**config.mk**
```make
export PLATFORM = asap7
export DESIGN_NAME = ifetch_unit
export DESIGN_NICKNAME = d
export VERILOG_FILES = /design/src/rtl/ifetch_unit_pkg.sv /design/src/rtl/adder32.sv /design/src/rtl/ifetch_queue.sv /design/src/rtl/ifetch_unit.sv
export SDC_FILE = /design/constraint.sdc
export NUM_CORES = 1
export LEC_CHECK = 0
export ABC_CLOCK_PERIOD_IN_PS = 670
export BUFFER_PORTS_ARGS = -buffer_cell BUFx2_ASAP7_75t_R
export CORE_MARGIN = 0.5
export CORE_UTILIZATION = 45
export CORNER = WC
export CTS_CLUSTER_DIAMETER = 20
export DETAILED_ROUTE_END_ITERATION = 6
export PLACE_DENSITY = 0.64
export SLEW_MARGIN = 20
export SYNTH_ARGS = -nofsm -noshare
export SYNTH_HDL_FRONTEND = slang
export SYNTH_SLANG_ARGS = --single-unit
export TNS_END_PERCENT = 20
```
**constraint.sdc**
```tcl
# times in ps, capacitances in fF
create_clock -name clk -period 670 [get_ports clk]
set_input_delay 134 -clock clk [delete_from_list [all_inputs] [get_ports clk]]
set_output_delay 134 -clock clk [all_outputs]
set_load 2 [all_outputs]
```
**src/rtl/ifetch_unit_pkg.sv**
```systemverilog
// Shared core package: reset/IRQ vectors and the fetch entry type.
// Used by ifetch_unit, ifetch_queue and the exception logic.
package ifetch_unit_pkg;

  localparam logic [31:0] RESET_VEC = 32'h0000_0000;
  localparam logic [31:0] IRQ_VEC   = 32'h0000_0004;

  typedef struct packed {
    logic [31:0] inst;
    logic [31:0] pc;
  } fetch_entry_t;

endpackage

```
**src/rtl/adder32.sv**
```systemverilog
// 32-bit adder, wraps modulo 2^32.
// Ports: a, b in; sum out.
module adder32 (
  input  logic [31:0] a,
  input  logic [31:0] b,
  output logic [31:0] sum
);

  assign sum = a + b;

endmodule

```
**src/rtl/ifetch_queue.sv**
```systemverilog
// Prefetch FIFO of fetch entries with clear, push, pop, count.
// Ports: clk, rst_n, clear, push, din, pop; head, count out.
module ifetch_queue
  import ifetch_unit_pkg::*;
#(
  parameter int DEPTH = 2
) (
  input  logic                       clk,
  input  logic                       rst_n,
  input  logic                       clear,
  input  logic                       push,
  input  fetch_entry_t               din,
  input  logic                       pop,
  output fetch_entry_t               head,
  output logic [$clog2(DEPTH):0]     count
);

  localparam int AW = $clog2(DEPTH);
  localparam int CW = AW + 1;
  localparam logic [CW-1:0] FULL = CW'(DEPTH);

  fetch_entry_t    mem [DEPTH];
  logic [AW-1:0]   wr_ptr;
  logic [AW-1:0]   rd_ptr;

  assign head = mem[rd_ptr];

  always_ff @(posedge clk or negedge rst_n) begin
    if (!rst_n) begin
      wr_ptr <= '0;
      rd_ptr <= '0;
      count  <= '0;
      for (int i = 0; i < DEPTH; i++) begin
        mem[i] <= '0;
      end
    end else if (clear) begin
      wr_ptr <= '0;
      rd_ptr <= '0;
      count  <= '0;
    end else begin
      if (push) begin
        mem[wr_ptr] <= din;
        wr_ptr      <= wr_ptr + 1'b1;
      end
      if (pop) begin
        rd_ptr <= rd_ptr + 1'b1;
      end
      unique case ({push, pop})
        2'b10:   count <= count + 1'b1;
        2'b01:   count <= count - 1'b1;
        default: count <= count;
      endcase
    end
  end

  // Issue is capped by count + outstanding, so a full queue
  // can never see a live response.
  always @(posedge clk) begin
    if (rst_n && !clear && push) begin
      no_overflow: assert (count != FULL);
    end
  end

endmodule

```
**src/rtl/ifetch_unit.sv**
```systemverilog
// Fetch front end: issues imem requests, queues words, feeds decode.
// Ports: en, redirect/irq in, imem req/rsp, inst/pc valid/ready out.
module ifetch_unit #(
  parameter int          DEPTH     = 2,
  parameter logic [31:0] RESET_VEC = ifetch_unit_pkg::RESET_VEC,
  parameter logic [31:0] IRQ_VEC   = ifetch_unit_pkg::IRQ_VEC
) (
  input  logic        clk,
  input  logic        rst_n,
  input  logic        en,
  input  logic        i_redirect_en,
  input  logic [31:0] i_redirect_pc,
  input  logic        i_irq_flag,
  output logic        o_irq_flag,
  output logic        o_imem_req_valid,
  input  logic        i_imem_req_ready,
  output logic [31:0] o_imem_addr,
  input  logic        i_imem_rsp_valid,
  input  logic [31:0] i_imem_rsp_data,
  output logic        o_inst_valid,
  output logic [31:0] o_inst,
  output logic [31:0] o_inst_pc,
  input  logic        i_inst_ready
);

  import ifetch_unit_pkg::*;

  localparam int CW = $clog2(DEPTH) + 1;
  localparam logic [CW:0] CAP = (CW+1)'(DEPTH);

  logic [31:0]   fetch_pc;
  logic [31:0]   resp_pc;
  logic [31:0]   fetch_pc_inc;
  logic [31:0]   resp_pc_inc;
  logic [31:0]   target;
  logic [CW-1:0] count;
  logic [CW-1:0] outstanding;
  logic [CW-1:0] outstanding_nx;
  logic [CW-1:0] drop_cnt;
  logic [CW:0]   inflight;
  logic          free;
  logic          redir;
  logic          accept;
  logic          dropping;
  logic          push;
  logic          pop;
  fetch_entry_t  push_ent;
  fetch_entry_t  head;

  adder32 u_fetch_inc (
    .a   (fetch_pc),
    .b   (32'd4),
    .sum (fetch_pc_inc)
  );

  adder32 u_resp_inc (
    .a   (resp_pc),
    .b   (32'd4),
    .sum (resp_pc_inc)
  );

  assign inflight = {1'b0, count} + {1'b0, outstanding};
  assign free     = inflight < CAP;
  assign redir    = en & (i_irq_flag | i_redirect_en);
  assign target   = i_irq_flag ? IRQ_VEC : i_redirect_pc;

  // Gated by rst_n so the request is low the instant reset hits.
  assign o_imem_req_valid = rst_n & en & free
                          & ~i_redirect_en & ~i_irq_flag;
  assign o_imem_addr      = fetch_pc;
  assign accept = o_imem_req_valid & i_imem_req_ready;

  assign dropping = drop_cnt != '0;
  assign push     = i_imem_rsp_valid & ~dropping & ~redir;
  assign push_ent = '{inst: i_imem_rsp_data, pc: resp_pc};

  assign o_inst_valid = (count != '0) & ~i_redirect_en & ~i_irq_flag;
  assign pop          = o_inst_valid & i_inst_ready & en;
  assign o_inst       = head.inst;
  assign o_inst_pc    = head.pc;

  assign outstanding_nx = outstanding + CW'(accept)
                        - CW'(i_imem_rsp_valid);

  ifetch_queue #(
    .DEPTH (DEPTH)
  ) u_queue (
    .clk   (clk),
    .rst_n (rst_n),
    .clear (redir),
    .push  (push),
    .din   (push_ent),
    .pop   (pop),
    .head  (head),
    .count (count)
  );

  always_ff @(posedge clk or negedge rst_n) begin
    if (!rst_n) begin
      fetch_pc    <= RESET_VEC;
      resp_pc     <= RESET_VEC;
      outstanding <= '0;
      drop_cnt    <= '0;
      o_irq_flag  <= 1'b0;
    end else begin
      outstanding <= outstanding_nx;
      if (redir) begin
        // Everything still in flight belongs to the old stream.
        fetch_pc <= target;
        resp_pc  <= target;
        drop_cnt <= outstanding_nx;
      end else begin
        if (accept) fetch_pc <= fetch_pc_inc;
        if (push) resp_pc <= resp_pc_inc;
        if (i_imem_rsp_valid && dropping) begin
          drop_cnt <= drop_cnt - 1'b1;
        end
      end
      if (en) o_irq_flag <= i_irq_flag;
    end
  end

endmodule

```
# --- Yosys cells after proc, flatten, opt, wreduce, memory -nomap -nowiden ---
# Cells that the tools add are included.
word_totals:
  inputBits: 72
  regBits: 201
op_classes:
  bitwise_logic: 19
  mux: 19
  addsub: 10
  order_cmp: 4
  eq_ne: 2
  n_reduce_logical: 10
op_table:
  columns: ["op", "n"]
  rows:
  - ["$mux W64", 4]
  - ["$mux W32", 5]
  - ["$bwmux W128", 1]
  - ["$add A32 B3 Y32 const B", 2]
  - ["$demux W64 S1", 1]
  - ["$and A1 B1 Y1", 12]
  - ["$reduce_bool A2 Y1", 6]
  - ["$mux W2", 3]
  - ["$ge A2 B2 Y1 const B", 2]
  - ["$mux W1", 4]
  - ["$not A1 Y1", 4]
  - ["$not A1 Y2", 2]
  - ["$pmux W2 S2", 1]
  - ["$sub A2 B1 Y2 const B", 2]
  - ["$add A2 B2 Y3", 1]
  - ["$lt A3 B2 Y1 const B", 1]
  - ["$reduce_bool A3 Y1", 1]
  - ["$add A1 B1 Y1 const B", 2]
  - ["$add A2 B1 Y2", 1]
  - ["$add A2 B1 Y2 const B", 1]
  - ["$eq A2 B1 Y1 const B", 1]
  - ["$eq A2 B2 Y1 const B", 1]
  - ["$logic_and A1 B1 Y1", 2]
  - ["$lt A2 B1 Y1 const B", 1]
  - ["3 further kinds", 3]

# --- Depth between registers and ports, before layout ---
# Gate-level depths: netlist of run 1.
logic_depth:
  ltp_word: 9
  ltp_mapped: 8
  depth_no_buf: 5

# --- Hierarchy ---
# A second synthesis of run 1 with hierarchy kept.
unflattened:
  hier_cells: 1591
  area_unflattened_um2: 217.490
modules_own_cells:
  columns: ["mod", "seq_area_each_um2", "area_per_inst_um2", "cells_each", "n_inst"]
  rows:
  - ["ifetch_queue", 50.039, 97.336, 644, 1]
  - ["adder32", 0.000, 32.091, 272, 2]
  - ["ifetch_unit", 26.157, 55.973, 403, 1]

# --- Worst setup path after synthesis of run 1 ---
# Ideal clock, no wire load.
synth_path:
  kind: "register to register"
  from: "register fetch_pc[14] (netlist: o_imem_addr[14])"
  to: "register fetch_pc[29] (netlist: o_imem_addr[29])"
  required_time_ps: 659.4
  period_less_slack_ps: 489.1
  path_buffers: 2
  arrival_ps: 478.5
  path_stages_with_launch: 8
  path_slack_ps: 180.9
  path_cell_list: "DFFASRHQNx1 -> OR4x1 -> OR3x1 -> BUFx6f -> OR4x1 -> OR4x1 -> OA211x2 -> BUFx6f"
synth_via:
  elab_chain_cells: 3
synth_rtl:
  columns: ["element", "line", "source"]
  rows:
  - ["start, declared", "ifetch_unit.sv:31", "logic [31:0] fetch_pc;"]
  - ["start signal, assigned", "ifetch_unit.sv:109", "fetch_pc <= target;"]
  - ["start signal, assigned", "ifetch_unit.sv:113", "if (accept) fetch_pc <= fetch_pc_inc;"]
  - ["$add A32 B3 Y32", "adder32.sv:9", "assign sum = a + b;"]
  - ["$mux W32", "ifetch_unit.sv:113", null]
  - ["$mux W32", "ifetch_unit.sv:107", "if (redir) begin"]
# No other way between the ends. The select of a mux whose other input is x is not followed.
# A chain may end at the register's enable or synchronous reset.

# --- Worst setup path in the final report of run 1 ---
layout_path:
  from: "register u_queue.rd_ptr"
  to: "output o_inst[21]"
layout_via:
  elab_chain_cells: 4
layout_rtl:
  columns: ["element", "line", "source"]
  rows:
  - ["start, declared", "ifetch_queue.sv:24", "logic [AW-1:0] rd_ptr;"]
  - ["start signal, assigned", "ifetch_queue.sv:46", "rd_ptr <= rd_ptr + 1'b1;"]
  - ["$not A1 Y2 (not written as such)", "ifetch_queue.sv:26", "assign head = mem[rd_ptr];"]
  - ["$mux W64 (not written as such) (3 in a row)", "ifetch_queue.sv:26", null]
  - ["end, declared", "ifetch_unit.sv:21", "output logic [31:0] o_inst,"]
# No other way between the ends. The select of a mux whose other input is x is not followed.

==> impl_metrics.ini, run 1 <==
[run_status]
status = completed

[floorplanning]
start_util_pct = 45.8
chipWidth_microns = 19.9
die_h_microns = 19.9
die_area_sq_um = 396
num_io_pins = 171
core_sq_um = 351
num_rows = 69

[grt]
top_usage_layer = M2
grt_pass1_vias = 10300
grt_first_pass_wirelength_microns = 5290
grtUsagem4_pct = 2.81
grt_max_degree = 78
grt_usage_pct = 10.5
use_m3_pct = 19.7
overflow = 0
m2_usage_pct = 27.3

[critical_path]
cp_top_family = buffers and inverters
critPathLaunchType = flip-flop
critPathKind = reg -> out
required_ps = 536
r2r-start = resp_pc[3]$_DFFE_PN0P_
cp_num_cells = 4
critPathMaxFanout = 77
timing.rr.end = resp_pc[25]$_DFFE_PN0P_
crit_chain = BUFx5 > NAND2x1 > OA21x2 > BUFx2
critical-path-max-stage-delay_ps = 98
crit_arrival_ps = 473
ff2ff_setup_slack_ps = 125
crit_slowest_cell = BUFx5
crit_path_end_kind = primary output
path_buf_inv = 2
reg2reg_depth = 5

[place]
hpwl_microns = 2330
place_ws_ps = 117
dp_cells = 1581
place_congestion = 0.541
portBuffers = 170

[routing]
firstDrtPassIters = 4
drc = 0
drtAntennaViolNets = 0
avgViaCountPerCell = 7.06
dr_wl_m4_microns = 368
vias = 11400
drt-wirelength-per-cell_microns = 2.07
drt_wl_total_microns = 3350
route.layer.m2.wl_microns = 1360
drt_iter0_markers = 302
m3WireLength_microns = 1560

[sta]
fin_crit_ps = 607
drv_slew = 0
maxSlewHeadroom_pct = 26.9
finClkSkew_ps = 9.57
tns_ps = 0
rsz0062_at_grt = false
period_share_pct = 90.5
worstMarginPinSlew_ps = 234
timing_hold_violations_final = 0
finalWorstSetupSlack_ps = 63.4
fmax_ghz = 1.65
finalSetupViolCount = 0

[yosys]
ys_warn_count = 1
yosysTopAreaCellShare_pct = 46.9
yosysMostFrequentCell = DFFASRHQNx1
synthDistinctLibCells = 35
async_reset_ff_share_pct = 100
synth_area_leaders = DFFASRHQNx1 47%, OA21x2 7.7%, NAND2x1 7.6%, AO21x1 6.4%, BUFx2 3.9%
synth_common_cells = 199 x DFFASRHQNx1, 139 x NAND2x1, 122 x OA21x2
synthCells = 1144
ys_ff_latch = 199
syn_avg_cell_area_sq_um = 0.141
synth_ff_type = DFFASRHQNx1
seq_area_frac_synth_pct = 46.9
synth.largest_area_cell = DFFASRHQNx1
synth_area_sq_um = 161

[clocking]
numCtsBuffers = 17
cts_setup_buffers = 0
cts_tree = done
insertion_delay_ps = 128
cts.sinks = 199
post_cts_resized = 0
clockRootBuffer = BUFx4
cts_hold_buffers = 1
clk_path_buf_depth = 2
clk_pin_slew_ps = 27
h-tree-depth = 4

[power_and_ir_drop]
pwr-share-clk_pct = 18.6
finalPower_uw = 1150
switching_power_uw = 390
p_per_area_nw_per_um2 = 6170
p_leak_uw = 1.79
intPower_uw = 762
swShare_pct = 33.8
p_seq_share_pct = 41.0
power_frac_comb_pct = 40.4
ir_drop_mv = 2.37

[cells_and_area]
areaGrowthSynthToFinish_pct = 16.3
drive_gt1_share_pct = 31.8
layout.cells.non_filler = 1616
fin_nets = 1537
n_antenna_cell = 0

[flow_run]
maxCapViolCount = 0

[worst_hold_path]
hp-class = in -> async
## cell type report
type | instances | area, sq um
fillers | 1977 | 164
inverters | 113 | 4.94
clock inverters | 8 | 0.714
repair buffers | 196 | 15.2
clock buffers | 24 | 4.58
multi-input cells | 739 | 73.6
well taps | 138 | 4.02
flip-flops and latches | 199 | 75.4
tie cells | 199 | 8.70
## flip-flops by register name (all words and copies together), names as in the netlist, 2 cells and up
name,count
outstanding,2
resp_pc,31
u_queue.mem,128
o_imem_addr,31
drop_cnt,2
u_queue.count,2
## layer usage
layer	up-vias	share of wire (%)
M6	0	0
M5	0	1.8
M7	-	0
M4	79	11
M1	4271	-
M2	6340	41
M3	713	47
## worst reg2reg max path, stage delays in order (launching register included)
cell and delay [ps]:
DFFASRHQNx1 132, OR4x1 104, OR3x1 96, OR4x1 90, XOR2x2 59, OA21x2 30
## power by group through the flow
| stage | Combinational (uW) | Clock [uW] | Sequential, uW |
|---|---|---|---|
| after floorplan | 371 | 0 | 467 |
| after global placement | 462 | 0 | 478 |
| after detailed placement | 466 | 0 | 479 |
| after CTS | 468 | 218 | 473 |
| after global routing | 492 | 227 | 480 |
| final | 466 | 215 | 473 |
## cells by family (layout without fill, tap and decap cells)
family | Yosys count | after routing | share of synthesized area, %
compound gates | 360 | 360 | 23.8
xor+xnor | 13 | 13 | 1.30
buf+inv | 205 | 341 | 7.37
flops | 199 | 199 | 46.9
other cells | 1 | 199 | 0.0272
simple gates | 366 | 366 | 20.7
## per-stage QoR
stage          cell area [sq um]  utilization (%)  hold slack, ps
2_1_floorplan                170                -            81.8
3_3_place_gp                 181             51.6            84.9
3_5_place_dp                 181             51.6            85.4
4_1_cts                      187             53.2            23.5
5_1_grt                      187             53.3            17.6
6_report                     187             53.3            28.1
## cells in the final DEF, fill, tap and decap left out, types with 5 or more instances in the layout
cell and instances:
OA21x2 122, BUFx2 181, AND3x1 9, OR4x2 5, INVx1 113, AND2x2 68
TIEHIx1 199, OAI21x1 20, AOI22x1 26, NOR2x1 47, OA211x2 10, OR2x2 20
AOI21x1 37, BUFx5 5, AO21x1 118, NAND2x1 139, BUFx3 7, BUFx10 19
OR3x1 33, XNOR2x2 11, AO32x1 9, AO221x1 5, DFFASRHQNx1 199, OR4x1 27
AO22x1 5, OR5x1 7
## worst max-delay path by stage
| stage | start | to | slack [ps] |
|---|---|---|---|
| after global placement | i_irq_flag | resp_pc[10]$_DFFE_PN0P_ | 123 |
| after CTS | u_queue.rd_ptr$_DFFE_PN0P_ | o_inst_pc[14] | 64 |
| after global routing | u_queue.rd_ptr$_DFFE_PN0P_ | o_inst[21] | 36 |
| after detailed placement | i_irq_flag | resp_pc[10]$_DFFE_PN0P_ | 117 |
| after floorplan | o_imem_addr[14]$_DFFE_PN0P_ | o_imem_addr[29]$_DFFE_PN0P_ | 181 |
| final | u_queue.rd_ptr$_DFFE_PN0P_ | o_inst[21] | 63 |
Note: power is estimated with default switching activity, not from simulation.
==> run 2: changes to the inputs <==
--- a/config.mk
+++ b/config.mk
@@ -5,14 +5,14 @@
 export SDC_FILE = /design/constraint.sdc
 export NUM_CORES = 1
 export LEC_CHECK = 0
-export ABC_CLOCK_PERIOD_IN_PS = 670
+export ABC_CLOCK_PERIOD_IN_PS = 500
 export BUFFER_PORTS_ARGS = -buffer_cell BUFx2_ASAP7_75t_R
 export CORE_MARGIN = 0.5
 export CORE_UTILIZATION = 45
 export CORNER = WC
 export CTS_CLUSTER_DIAMETER = 20
 export DETAILED_ROUTE_END_ITERATION = 6
-export PLACE_DENSITY = 0.64
+export PLACE_DENSITY = 0.67
 export SLEW_MARGIN = 20
 export SYNTH_ARGS = -nofsm -noshare
 export SYNTH_HDL_FRONTEND = slang
==> constraint.sdc (replaced) <==
# times in ps, capacitances in fF
create_clock -name clk -period 500 [get_ports clk]
set_input_delay 100 -clock clk [delete_from_list [all_inputs] [get_ports clk]]
set_output_delay 100 -clock clk [all_outputs]
set_load 2 [all_outputs]
==> run 2 against run 1 <==
The run now ends with setup timing unresolved; global-route usage rose by 0.25 points; worst setup slack got worse by 78 ps; non-clock buffer count increased by 105; combinational power grew 44%; die area did not move; critical path type unchanged; largest power group is now combinational cells.
==> impl_metrics.ini, run 2 (same netlist as run 1, synthesis figures left out) <==
[sta]
finalWorstSetupSlack_ps = -14.5
fin_crit_ps = 514
drv_slew = 0
timing_hold_violations_final = 0
fmax_ghz = 1.94
period_share_pct = 103
finalSetupViolCount = 61
worstMarginPinSlew_ps = 231
finClkSkew_ps = 9.82
rsz0062_at_grt = true
maxSlewHeadroom_pct = 27.8
worst_hold_slack_ps = 9.27

[power_and_ir_drop]
pwr-share-clk_pct = 18.1
power_frac_comb_pct = 42.5
p_per_area_nw_per_um2 = 8000
swShare_pct = 34.5
p_seq_share_pct = 39.3
p_leak_uw = 1.99
intPower_uw = 1030
ir_drop_mv = 2.72
switching_power_uw = 545

[cells_and_area]
layout.cells.non_filler = 1721
n_antenna_cell = 0
largest_register_ffs = 128
layout_common_cells = 254 x BUFx2, 199 x DFFASRHQNx1, 199 x TIEHIx1
fillers = 1936
final_common_cell = BUFx2
fin_nets = 1642
multi_input_area_sq_um = 73.7
regArea_sq_um = 75.4
regMostFlops = u_queue.mem
design_area_sq_um = 198
areaGrowthSynthToFinish_pct = 22.8
drive_gt1_share_pct = 36.5

[critical_path]
critPathLaunchType = flip-flop
critPathMaxFanout = 29
ff2ff_setup_slack_ps = 28
r2r-start = resp_pc[10]$_DFFE_PN0P_
crit_chain = BUFx6f > BUFx12f > NAND2x1 > OA21x2 > BUFx2
critPathKind = reg -> out
crit_path_end_kind = primary output
reg2reg_depth = 5
cp_num_cells = 5
crit_arrival_ps = 414
crit_start = u_queue.rd_ptr$_DFFE_PN0P_
timing.rr.end = resp_pc[20]$_DFFE_PN0P_
path_buf_inv = 3
crit_slowest_cell = DFFASRHQNx1
critPathCapture = o_inst_pc[13]
critical-path-max-stage-delay_ps = 101
cp_top_family = buffers and inverters
required_ps = 400

[worst_hold_path]
hp-class = in -> reg
min_from = i_irq_flag

[floorplanning]
die_area_sq_um = 396
num_rows = 69
die_h_microns = 19.9
start_util_pct = 45.8
num_io_pins = 171
core_sq_um = 351
chipWidth_microns = 19.9

[routing]
dr_wl_m4_microns = 368
drt-wirelength-per-cell_microns = 2.01
vias = 12000
drt_wl_total_microns = 3460
firstDrtPassIters = 4
avgViaCountPerCell = 6.96
drtAntennaViolNets = 0
m3WireLength_microns = 1630
drt_iter0_markers = 289
route.layer.m2.wl_microns = 1390
drc = 0

[clocking]
cts.sinks = 199
numCtsBuffers = 17
clk_path_buf_depth = 2
insertion_delay_ps = 131
clockRootBuffer = BUFx4
h-tree-depth = 4
clk_pin_slew_ps = 28
cts_tree = done

[grt]
grt_max_degree = 93
grt_usage_pct = 10.7
overflow = 0
grt_first_pass_wirelength_microns = 5420
grt_pass1_vias = 10800

[place]
dp_cells = 1645
place_ws_ps = -2.29
portBuffers = 170
hpwl_microns = 2490
place_area_sq_um = 187
place_congestion = 0.537

[flow_run]
maxCapViolCount = 0

[run_status]
violations = setup timing
status = finished with violations
[run 2: metrics by stage]
step / utilization, % / setup TNS, ps / total power, uW
after floorplan: - / 0 / 1120
after global placement: 53.2 / 0 / 1280
after detailed placement: 53.2 / -4.45 / 1290
after CTS: 55.9 / -737 / 1580
after global routing: 56.3 / -1735 / 1640
final: 56.3 / -518 / 1580
[run 2: worst min path at each step]
stage | to | slack [ps] | depth (start not counted)
2_1_floorplan | drop_cnt[0]$_DFFE_PN0P_ | 72 | 0
3_3_place_gp | u_queue.mem[93]$_DFFE_PN0P_ | 85 | 1
3_5_place_dp | u_queue.mem[78]$_DFFE_PN0P_ | 86 | 1
4_1_cts | u_queue.mem[120]$_DFFE_PN0P_ | 0.04 | 2
5_1_grt | o_irq_flag$_DFFE_PN0P_ | 1 | 2
6_report | o_irq_flag$_DFFE_PN0P_ | 9 | 2
[run 2: layout make-up]
cell class	instances	area share, %
repair buffers	301	12.6
multi-input cells	739	37.3
flip-flops and latches	199	38.2
clock inverters	12	1.11
inverters	113	2.50
tie cells	199	4.40
clock buffers	20	1.95
well taps	138	2.04
[run 2: worst register-to-register path, stage by stage (launching register included)]
cell	delay [ps]
DFFASRHQNx1	117
OR4x1	72
OR5x1	95
OR4x1	77
OA211x2	56
AOI221x1	22
[run 2: routing by layer]
| metal | share of wire, % | vias to the layer above | track usage, % |
|---|---|---|---|
| M4 | 11 | 95 | 2.43 |
| M3 | 47 | 728 | 20.6 |
| M1 | - | 4481 | - |
| M2 | 40 | 6666 | 27.8 |
| M5 | 2.1 | 0 | 2.09 |
| M7 | 0 | - | 0 |
| M6 | 0 | 0 | 0 |
[run 2: timing repair]
item | 4_1_cts | 5_1_grt
hold buffers | 31 | 6
gates cloned | 1 | 0
endpoints found under the hold margin | 31 | 16
setup endpoints to repair | 59 | 65
gates resized for setup | 27 | 4
setup buffers | 4 | 0
pin swaps | 0 | 2
[run 2: power groups by stage]
stage,registers [uW],clock network (uW),logic [uW]
floorplan,626,0,497
global placement,628,0,650
detailed placement,630,0,656
CTS,622,290,671
global route,631,302,709
finish,622,287,673
